<file path="config.mk">
export PLATFORM = ihp-sg13g2
export DESIGN_NAME = tdm_demux
export DESIGN_NICKNAME = d
export VERILOG_FILES = /design/src/rtl/tdm_pkg.sv /design/src/rtl/tdm_slot_ctr.sv /design/src/rtl/tdm_demux.sv
export SDC_FILE = /design/constraint.sdc
export NUM_CORES = 1
export LEC_CHECK = 0
export BUFFER_PORTS_ARGS = -buffer_cell sg13g2_buf_2
export CAP_MARGIN = 10
export CORE_MARGIN = 25
export CORE_UTILIZATION = 35
export DETAILED_ROUTE_END_ITERATION = 7
export PLACE_DENSITY = 0.58
export SLEW_MARGIN = 20
export SYNTH_ARGS = -nofsm -noshare
export SYNTH_HDL_FRONTEND = slang
export SYNTH_HIERARCHICAL = 1
export SYNTH_SLANG_ARGS = --single-unit
</file>
<file path="constraint.sdc">
create_clock -name clk -period 1.45 [get_ports clk]
set_input_delay 0.145 -clock clk [delete_from_list [all_inputs] [get_ports clk]]
set_output_delay 0.145 -clock clk [all_outputs]
set_load 0.01 [all_outputs]
</file>
<file path="src/rtl/tdm_pkg.sv">
// Shared types and helpers for the TDM receive demultiplexer.
// Holds the lock-state encoding, error-counter width and slice-offset helper.
package tdm_pkg;

  typedef enum logic {
    HUNT = 1'b0,
    LOCK = 1'b1
  } state_t;

  localparam int ERR_CNT_W = 8;

  function automatic int slice_off(input int k, input int w);
    return k * w;
  endfunction

endpackage

</file>
<file path="src/rtl/tdm_slot_ctr.sv">
// Slot index counter for the TDM demux: steps 0..NCH-1 and wraps to 0.
// Ports: clk, reset_n, load1 (resync to slot 1), step, idx, is_last.
module tdm_slot_ctr #(
  parameter int NCH = 4,
  parameter int IW  = $clog2(NCH)
) (
  input  logic          clk,
  input  logic          reset_n,
  input  logic          load1,
  input  logic          step,
  output logic [IW-1:0] idx,
  output logic          is_last
);

  localparam logic [IW-1:0] LAST = IW'(NCH - 1);

  assign is_last = (idx == LAST);

  always_ff @(posedge clk or negedge reset_n) begin
    if (!reset_n) begin
      idx <= '0;
    end else if (load1) begin
      idx <= IW'(1);
    end else if (step) begin
      // explicit wrap keeps idx inside 0..NCH-1 for non power-of-two NCH
      idx <= is_last ? '0 : idx + IW'(1);
    end
  end

endmodule

</file>
<file path="src/rtl/tdm_demux.sv">
// Time-division demux: writes interleaved words into per-channel registers.
// Ports: clk, reset_n, din/din_valid/frame in; ch_data, ch_valid,
// frame_done, locked, sync_err, err_cnt out.
module tdm_demux
  import tdm_pkg::*;
#(
  parameter int NCH = 4,
  parameter int W   = 8,
  parameter int IW  = $clog2(NCH)
) (
  input  logic                 clk,
  input  logic                 reset_n,
  input  logic [W-1:0]         din,
  input  logic                 din_valid,
  input  logic                 frame,
  output logic [NCH*W-1:0]     ch_data,
  output logic [NCH-1:0]       ch_valid,
  output logic                 frame_done,
  output logic                 locked,
  output logic                 sync_err,
  output logic [ERR_CNT_W-1:0] err_cnt
);

  state_t        state;
  logic [IW-1:0] idx;
  logic          is_last;
  logic          in_lock;
  logic          at_zero;
  logic          load1;
  logic          step;
  logic          early;
  logic          missing;

  always_comb begin
    in_lock = (state == LOCK);
    at_zero = (idx == '0);
    // any qualified frame word becomes channel 0 and resyncs to slot 1
    load1   = din_valid && frame;
    early   = din_valid && frame && in_lock && !at_zero;
    missing = din_valid && !frame && in_lock && at_zero;
    step    = din_valid && !frame && in_lock && !at_zero;
  end

  tdm_slot_ctr #(
    .NCH (NCH),
    .IW  (IW)
  ) u_slot_ctr (
    .clk     (clk),
    .reset_n (reset_n),
    .load1   (load1),
    .step    (step),
    .idx     (idx),
    .is_last (is_last)
  );

  assign locked = in_lock;

  always_ff @(posedge clk or negedge reset_n) begin
    if (!reset_n) begin
      state      <= HUNT;
      ch_data    <= '0;
      ch_valid   <= '0;
      frame_done <= 1'b0;
      sync_err   <= 1'b0;
      err_cnt    <= '0;
    end else begin
      ch_valid   <= '0;
      frame_done <= 1'b0;
      sync_err   <= 1'b0;
      if (early || missing) begin
        sync_err <= 1'b1;
        if (err_cnt != '1) begin
          err_cnt <= err_cnt + 1'b1;
        end
      end
      unique case (1'b1)
        load1: begin
          ch_data[W-1:0] <= din;
          ch_valid       <= NCH'(1);
          state          <= LOCK;
        end
        missing: begin
          state <= HUNT;
        end
        step: begin
          ch_data[slice_off(int'(idx), W) +: W] <= din;
          ch_valid   <= NCH'(1) << idx;
          frame_done <= is_last;
        end
        default: begin
        end
      endcase
    end
  end

endmodule

</file>
==> results of run 1 <==
==> logic make-up after synthesis <==
| family | synth area share |
|---|---|
| simple gates | 0.08955 |
| compound gates | 0.02213 |
| xor+xnor | 0.008235 |
| mux | 0.1801 |
| buf+inv | 0.01904 |
| flops | 0.6809 |
==> how the worst max path moves through the flow <==
stage	slack, ns	end	start	cells after the start
2_1_floorplan	0.55	err_cnt[5]$_DFFE_PN0P_	u_slot_ctr/idx[0]$_DFFE_PN0P_	4
3_3_place_gp	0.33	ch_data[28]$_DFFE_PN0P_	u_slot_ctr/idx[0]$_DFFE_PN0P_	4
3_5_place_dp	0.33	ch_data[23]$_DFFE_PN0P_	u_slot_ctr/idx[1]$_DFFE_PN0P_	4
4_1_cts	0.30	ch_data[25]$_DFFE_PN0P_	u_slot_ctr/idx[1]$_DFFE_PN0P_	4
5_1_grt	0.21	ch_data[27]$_DFFE_PN0P_	u_slot_ctr/idx[1]$_DFFE_PN0P_	4
6_report	0.30	ch_data[23]$_DFFE_PN0P_	u_slot_ctr/idx[1]$_DFFE_PN0P_	4
==> final cells by class <==
cell class | count | area [µm²] | share of cell area
clock inverters | 7 | 38.10 | 0.008850
inverters | 6 | 32.66 | 0.007585
clock buffers | 9 | 130.6 | 0.03034
multi-input cells | 78 | 1058 | 0.2457
repair buffers | 74 | 645.9 | 0.1500
flip-flops and latches | 49 | 2400 | 0.5575
==> registers in the layout, summed over array words and instances (netlist names) <==
signal	flops
ch_data	32
u_slot_ctr/idx	2
ch_valid	4
err_cnt	8
sync_err	1
frame_done	1
locked	1
==> through the flow <==
stage          setup slack (ns)  hold WS (ns)  cell area, µm²  utilization  instances
2_1_floorplan            0.5544        0.2420            3525            -        137
3_3_place_gp             0.3344        0.3026            4137       0.4216        207
3_5_place_dp             0.3338        0.3010            4137       0.4216        207
4_1_cts                  0.2968       0.09734            4306       0.4388        223
5_1_grt                  0.2073       0.08826            4306       0.4388        223
6_report                 0.3003        0.1036            4306       0.4388        223
==> placed cells by master, fill, tap and decap left out, types with 3 or more instances in the layout <==
| cell | n |
|---|---|
| buf_4 | 9 |
| dfrbpq_1 | 49 |
| o21ai_1 | 3 |
| inv_1 | 13 |
| nor4_1 | 3 |
| nand3_1 | 6 |
| mux2_1 | 35 |
| buf_2 | 60 |
| nand4_1 | 3 |
| nor2_1 | 4 |
| and2_1 | 4 |
| nand2_1 | 5 |
| buf_1 | 14 |
==> power by group through the flow <==
stage	clock, mW	combinational (mW)	sequential, mW
after floorplan	0	0.360	2.73
after global placement	0	0.918	2.68
after detailed placement	0	0.921	2.68
after CTS	0.568	0.923	2.66
after global routing	0.613	0.979	2.70
final	0.540	0.891	2.65
==> metal layers <==
metal | up-vias | wire [µm] | global-route usage
Metal5 | - | 0 | 0
Metal1 | 686 | - | -
Metal2 | 543 | 3240 | 0.09953
Metal4 | 0 | 123 | 0
Metal3 | 14 | 3471 | 0.07585
==> impl_results.md, run 1 <==
* Status: complete, no violations
* TritonCTS clock tree: done
* Count of pins over their slew limit at 0
* Arrival @ worst endpoint at 1.27 ns
* Slew @ Worst Pin at 0.3150 ns
* Ant. Diodes at 0
* CP Capture Type: register
* Routed WL at 6835 µm
* Clock share of power at 0.132
* Mapped cell area at 0.003525 mm²
* Buf/Inv on CP at 2
* Worst clock skew at 0.003643 ns
* Initial Util at 0.3593
* CP peak stage delay at 0.28 ns
* List of most frequent post-synthesis cells: dfrbpq_1, mux2_1, inv_1, nand3_1, nand2_1
* Row count at 26
* Cell family contributing the most delay on the critical path: buffers and inverters
* Synth Register Bits at 49
* Internal power at 3.204 mW
* CTS hold repair buffers at 0
* R2R Path End: ch_data[23]$_DFFE_PN0P_
* I/O pin count at 59
* Worst r2r path cells at 4
* Clock Sinks at 49
* Distinct cell type count after synthesis at 23
* Sequential share of power at 0.649
* CP Max Fanout at 8
* Clock-pin slew on the worst setup and hold paths at 0.05 ns
* Final GP Congestion at 0.5298
* Worst R2R Start: u_slot_ctr/idx[1]$_DFFE_PN0P_
* Setup TNS at 0 ns
* Mean area per synthesized cell at 25.73 µm²
* Final number of hold-violating endpoints at 0
* Final Cycle Share at 0.7929
* Clock Latency Late Sink at 0.23 ns
* Largest net degree at the start of global routing at 9
* I/O Buffers at 58
* Comb pwr share at 0.219
* Most frequent cell after synthesis: dfrbpq_1
* Drt pass-1 iters at 4
* Worst Setup Start Kind: register
* Post-route ant nets at 0
* Mapped Nets at 149
* Max-fanout violation count at 0
* CTS H-tree lvls at 3
* DP Wirelength at 5416 µm
* Max Root-Sink Buffers at 2
* Max IR drop VDD at 0.004939 V
* Critical path cell sequence: inv_1 > nor4_1 > buf_1 > mux2_1
* Slowest stage cell, crit path: buf_1
* Top FF cell, synth: dfrbpq_1
* Min-delay worst type: primary input to asynchronous set/reset pin
* Share of cells above drive strength 1 at 0.3318
* Post-synth top area share at 0.6809
* Register area share after synthesis at 0.6809
* Vias in the first global route at 1403
* Core area at 0.009812 mm²
* Die X at 150.4 µm
* Leakage at 366.3 nW
* Vias at 1243
* Initial antenna violation count at 0
* Synth top area cells: dfrbpq_1, mux2_1, nand3_1
* Mapped Cells at 137
* Global-route wire length before repair at 10140 µm
* Tot Pwr at 4.078 mW
* WP data required at 1.57 ns
* Die ar. at 0.02261 mm²
* RSZ-0062 raised after global routing: false
* Post-CTS Resized at 0
* Slew HR at 0.8744
* Flop2flop setup slack at 0.30 ns
* Area Overhead vs Synth at 22.13%
* Largest area contributor in the netlist: dfrbpq_1
* Clock root cell: buf_4
* CP Class: register to register
* Drt first-iter violations at 76
* Sw Ratio at 0.2143
* Finish-stage setup viols at 0
* Setup Buffers After CTS at 0
* Die height at 150.4 µm
* # nets final at 230
* YS warnings at 4
* Tmin final at 1.150 ns
* Fill cell count at 584
* Tap Cells at 0
* Fmax at 869.8 MHz
* Pwr per Cell Area at 947.2 mW/mm²
* Vias per cell at 5.574
* Routed len/inst at 30.65 µm
* Max-Cap Viols at 0
* CTS Buf Count at 9
* GRT Residual Overflow at 0
* Switching power at 0.8740 mW
* GRT Total Usage at 0.04324
* DRC at 0
(Power assumes the default switching activity.)
==> inputs of run 2 (changes only) <==
PLACE_DENSITY = 0.6   (was 0.58)
clock period = 1 ns   (was 1.45 ns; I/O delays follow)
==> run 2 against run 1 <==
Compared with the run above: the run now ends with setup timing unresolved; via count is 2.7% higher; non-clock buffer count is 10 higher; clock-buffer cell count stayed put; critical path depth stayed put; sequential power is 43% higher; combinational power is 65% higher; clock skew is 0.00090 ns lower.
==> impl_results.md, run 2 (synthesis gave the netlist of run 1 again) <==
* Min-delay worst type: primary input to register
* WP data required at 1.12 ns
* Finished Core Util at 0.4562
* Clock Latency Late Sink at 0.23 ns
* CTS Buf Count at 9
* Clock-pin slew on the worst setup and hold paths at 0.05 ns
* Row count at 26
* CTS hold repair buffers at 0
* Clock share of power at 0.129
* DP Wirelength at 5431 µm
* Tot Pwr at 6.055 mW
* Max reg flops at 32
* Post-route ant nets at 0
* Tmin final at 1.002 ns
* Global-route wire length before repair at 10010 µm
* Clock root cell: buf_4
* DRC at 0
* Max Root-Sink Buffers at 2
* CP Capture Type: register
* Internal power at 4.737 mW
* Die X at 150.4 µm
* Drt first-iter violations at 86
* Die height at 150.4 µm
* Area Overhead vs Synth at 26.97%
* Routed len/inst at 29.74 µm
* Share of cells above drive strength 1 at 0.3648
* Vias per cell at 5.476
* Tap Cells at 0
* Switching power at 1.317 mW
* CTS H-tree lvls at 3
* Commonest non-fill, non-tap cell in the layout: buf_2
* CP peak stage delay at 0.25 ns
* Critical path cell sequence: nand2_2 > nor4_1 > buf_8 > mux2_1
* Routed WL at 6930 µm
* Vias in the first global route at 1400
* Slowest stage cell, crit path: nor4_1
* Final number of hold-violating endpoints at 0
* TritonCTS clock tree: done
* Slew @ Worst Pin at 0.2926 ns
* Leakage at 361.4 nW
* Pwr per Cell Area at 1353 mW/mm²
* # nets final at 240
* Worst Setup Start Kind: register
* Setup TNS at -0.003408 ns
* Vias at 1276
* GRT Residual Overflow at 0
* Initial antenna violation count at 0
* I/O Buffers at 58
* Clock Sinks at 49
* Fmax at 998.0 MHz
* Drt pass-1 iters at 4
* CP Class: register to register
* Finish-stage setup viols at 2
* Largest net degree at the start of global routing at 9
* Placed insts at 215
* Max-Cap Viols at 0
* Non-Filler Instances at 233
* GRT Total Usage at 0.04315
* Sw Ratio at 0.2176
* Biggest registers after layout: ch_data: 32 flops, err_cnt: 8 flops, ch_valid: 4 flops
* Initial Util at 0.3593
* Largest Register: ch_data
* Most frequent cells in the layout: buf_2, dfrbpq_1, mux2_1
* Arrival @ worst endpoint at 1.12 ns
* Status: finished with violations
* Count of pins over their slew limit at 0
* Final GP Congestion at 0.5406
* Die ar. at 0.02261 mm²
* Violated checks: setup timing
* Minimum hold slack at 0.07425 ns
* CP Max Fanout at 8
* I/O pin count at 59
* Worst setup margin at -0.002054 ns
* RSZ-0062 raised after global routing: true
* Max-fanout violation count at 0
* Sequential share of power at 0.628
* Core area at 0.009812 mm²
* Slew HR at 0.8833
* Comb pwr share at 0.243
* Final Cycle Share at 1.002
* Max IR drop VDD at 0.01405 V
* Worst clock skew at 0.002746 ns
* Ant. Diodes at 0
run 2: changes by cell type in the layout (fill, tap and decap cells not counted), sizes merged:
cell	change
buf	+10
run 2: critical path: cells and delay by family, from the launching register on:
| family | cells | cell delay [ns] |
|---|---|---|
| and+or+nand+nor | 2 | 0.34 |
| DFF | 1 | 0.22 |
| buffers and inverters | 1 | 0.17 |
| muxes | 1 | 0.16 |
run 2: power groups by stage:
| stage | Combinational, mW | Sequential (mW) | Clock [mW] |
|---|---|---|---|
| after floorplan | 0.521 | 3.96 | 0 |
| after global placement | 1.45 | 3.84 | 0 |
| after detailed placement | 1.46 | 3.84 | 0 |
| after CTS | 1.47 | 3.81 | 0.817 |
| after global routing | 1.61 | 3.86 | 0.893 |
| final | 1.47 | 3.80 | 0.783 |
run 2: repair_timing:
action                                  CTS  global route
setup buffers                             0             2
pin swaps                                 1             4
endpoints found under the setup margin    2            33
endpoints found under the hold margin     0             0
gates resized for setup                   1             4
run 2: metrics by stage:
| step | cell area [µm²] | setup slack [ns] |
|---|---|---|
| 3_5_place_dp | 4266 | -0.02094 |
| 5_1_grt | 4476 | -0.07582 |
| 3_3_place_gp | 4266 | -0.01374 |
| 2_1_floorplan | 3525 | 0.1044 |
| 6_report | 4476 | -0.002054 |
| 4_1_cts | 4436 | 0.001612 |
run 2: metal layers:
layer / vias up / wire [µm] / part of all wire / global-route usage
Metal4: 0 / 23 / 0.0033 / 0
Metal1: 705 / - / - / -
Metal5: - / 0 / 0 / 0
Metal3: 7 / 3679 / 0.53 / 0.07807
Metal2: 564 / 3227 / 0.47 / 0.09622
run 2: cell type report:
type,count,area [µm²]
clock inverters,7,38.10
multi-input cells,78,1065
inverters,6,32.66
flip-flops and latches,49,2402
clock buffers,9,130.6
fillers,573,5336
repair buffers,84,807.4
run 2: final timing paths:
path                                         from                            end  slack (ns)  cells past startpoint
max reg2reg                    locked$_DFFE_PN0P_        ch_data[20]$_DFFE_PN0P_      -0.002                      4
max in group asynchronous                 reset_n  u_slot_ctr/idx[0]$_DFFE_PN0P_        0.56                      3
min in group asynchronous                 reset_n         err_cnt[7]$_DFFE_PN0P_        0.13                      1
max                            locked$_DFFE_PN0P_        ch_data[20]$_DFFE_PN0P_      -0.002                      4
min                                        din[3]        ch_data[11]$_DFFE_PN0P_        0.07                      2
min reg2reg                err_cnt[1]$_DFFE_PN0P_         err_cnt[1]$_DFFE_PN0P_        0.31                      1
==> inputs of run 3 (changes only) <==
CELL_PAD_IN_SITES_DETAIL_PLACEMENT = 1   (was unset)
CELL_PAD_IN_SITES_GLOBAL_PLACEMENT = 2   (was unset)
PLACE_DENSITY = 0.77   (was 0.6)
clock period = 1.3 ns   (was 1 ns; I/O delays follow)
==> run 3 against run 2 <==
Compared with the run above: the flow now finishes without violations; first-iteration DRC count decreased by 35%; design area decreased by 3.8%; worst setup slack improved by 0.19 ns; cell count decreased by 4.3%; power decreased by 24%; combinational power decreased by 31%; critical path depth unchanged.
==> impl_results.md, run 3 (synthesis gave the netlist of run 1 again) <==
* Status: complete, no violations
* Vias at 1298
* Ant. Diodes at 0
* Buf/Inv on CP at 2
* CP peak stage delay at 0.26 ns
* Pwr per Cell Area at 1071 mW/mm²
* Arrival @ worst endpoint at 1.23 ns
* Die ar. at 0.02261 mm²
* GRT Total Usage at 0.04801
* Finish-stage setup viols at 0
* Min-delay worst type: primary input to register
* Commonest non-fill, non-tap cell in the layout: buf_2
* Worst clock skew at 0.005391 ns
* Share of cells above drive strength 1 at 0.3318
* Count of pins over their slew limit at 0
* Placed insts at 207
* Final number of hold-violating endpoints at 0
* Cell family contributing the most delay on the critical path: buffers and inverters
* Tap Cells at 0
* Comb pwr share at 0.222
* Vias per cell at 5.821
* Routed WL at 7674 µm
* Setup TNS at 0 ns
* Sw Ratio at 0.2247
* Fmax at 896.1 MHz
* Clock share of power at 0.133
* Max reg flops at 32
* Routed len/inst at 34.41 µm
* Fill cell count at 643
* Slowest stage cell, crit path: dfrbpq_1
* Global-route wire length before repair at 11540 µm
* Slew @ Worst Pin at 0.2359 ns
* I/O pin count at 59
* Finished Core Util at 0.4388
* Leakage at 349.7 nW
* Max Root-Sink Buffers at 2
* Area Overhead vs Synth at 22.13%
* CTS H-tree lvls at 3
* Internal power at 3.574 mW
* WP data required at 1.42 ns
* Drt first-iter violations at 56
* Clock-pin slew on the worst setup and hold paths at 0.05 ns
* Vias in the first global route at 1511
* Tmin final at 1.116 ns
* Max IR drop VDD at 0.006855 V
* Die X at 150.4 µm
* Initial antenna violation count at 0
* WL Metal2 at 4021 µm
* Tot Pwr at 4.610 mW
* Metal3 WL at 3643 µm
* Clock root cell: buf_4
* Drt pass-1 iters at 4
* CP Class: register to register
* Max-Cap Viols at 0
* I/O Buffers at 58
* DRC at 0
* Post-route ant nets at 0
* CP Max Fanout at 8
* Clock Sinks at 49
* Switching power at 1.036 mW
* Highest Signal Layer: Metal4
* Max-fanout violation count at 0
* Setup Buffers After CTS at 0
* RSZ-0062 raised after global routing: false
* Clock Latency Late Sink at 0.23 ns
* Largest net degree at the start of global routing at 9
* CTS Buf Count at 9
* Die height at 150.4 µm
* Worst setup margin at 0.1840 ns
* Final GP Congestion at 0.5359
* Final Cycle Share at 0.8585
* Slew HR at 0.9059
* Core area at 0.009812 mm²
* Post-CTS Resized at 0
* Setup slack at placement at 0.1850 ns
* Most frequent cells in the layout: buf_2, dfrbpq_1, mux2_1
* # nets final at 230
* Biggest registers after layout: ch_data: 32 flops, err_cnt: 8 flops, ch_valid: 4 flops
* Sequential share of power at 0.645
* DP Wirelength at 6215 µm
* Largest Register: ch_data
* Row count at 26
* DR WL Metal4 at 8 µm
* Non-Filler Instances at 223
* Initial Util at 0.3593
* CP Capture Type: register
* GRT Residual Overflow at 0
* Worst Setup Start Kind: register
* Critical path cell sequence: inv_1 > nor4_1 > buf_1 > mux2_1
* CTS hold repair buffers at 0
* TritonCTS clock tree: done
-- run 3: cell types whose count changed in the layout (fill, tap and decap cells not counted) --
cell      change
buf_8         -5
buf_2         -4
buf_1         -1
dfrbpq_1      +1
dfrbpq_2      -1
nor3_1        +1
nor3_2        -1
-- run 3: metal layers --
layer | vias to the layer above | GRT usage
Metal5 | - | 0
Metal3 | 6 | 0.07886
Metal1 | 686 | -
Metal4 | 0 | 0
Metal2 | 606 | 0.1175
-- run 3: final cells by class --
class	instances	area, µm²	area share
clock buffer	9	130.6	0.03034
inverter	6	32.66	0.007585
multi-input combinational	78	1058	0.2457
sequential	49	2400	0.5575
timing repair buffer	74	645.9	0.1500
clock inverter	7	38.10	0.008850
-- run 3: path summary, 6_finish.rpt --
path                                               start                      end  slack, ns  cells past startpoint
max                        u_slot_ctr/idx[0]$_DFFE_PN0P_  ch_data[13]$_DFFE_PN0P_       0.18                      4
min                                               din[6]  ch_data[14]$_DFFE_PN0P_       0.11                      2
max reg2reg                u_slot_ctr/idx[0]$_DFFE_PN0P_  ch_data[13]$_DFFE_PN0P_       0.18                      4
min reg2reg                       err_cnt[1]$_DFFE_PN0P_   err_cnt[1]$_DFFE_PN0P_       0.32                      1
max in group asynchronous                        reset_n  ch_data[13]$_DFFE_PN0P_       0.73                      3
min in group asynchronous                        reset_n       locked$_DFFE_PN0P_       0.13                      1
-- run 3: metrics by stage --
stage	hold slack (ns)	cell area (µm²)
after floorplan	0.2270	3525
after global placement	0.2934	4137
after detailed placement	0.3096	4137
after CTS	0.1028	4306
after global routing	0.09425	4306
final	0.1101	4306
-- run 3: power groups by stage --
stage / Combinational [mW] / Clock (mW) / Sequential, mW
final: 1.02 / 0.611 / 2.98
after global routing: 1.13 / 0.686 / 3.03
after global placement: 1.03 / 0 / 2.98
after detailed placement: 1.05 / 0 / 3.01
after floorplan: 0.401 / 0 / 3.04
after CTS: 1.06 / 0.629 / 2.98
-- run 3: worst reg2reg max path: cells and delay by family (launching register included) --
kind | cells | stage delay (ns)
flops | 1 | 0.26
buf+inv | 2 | 0.33
simple gates | 1 | 0.20
mux | 1 | 0.21
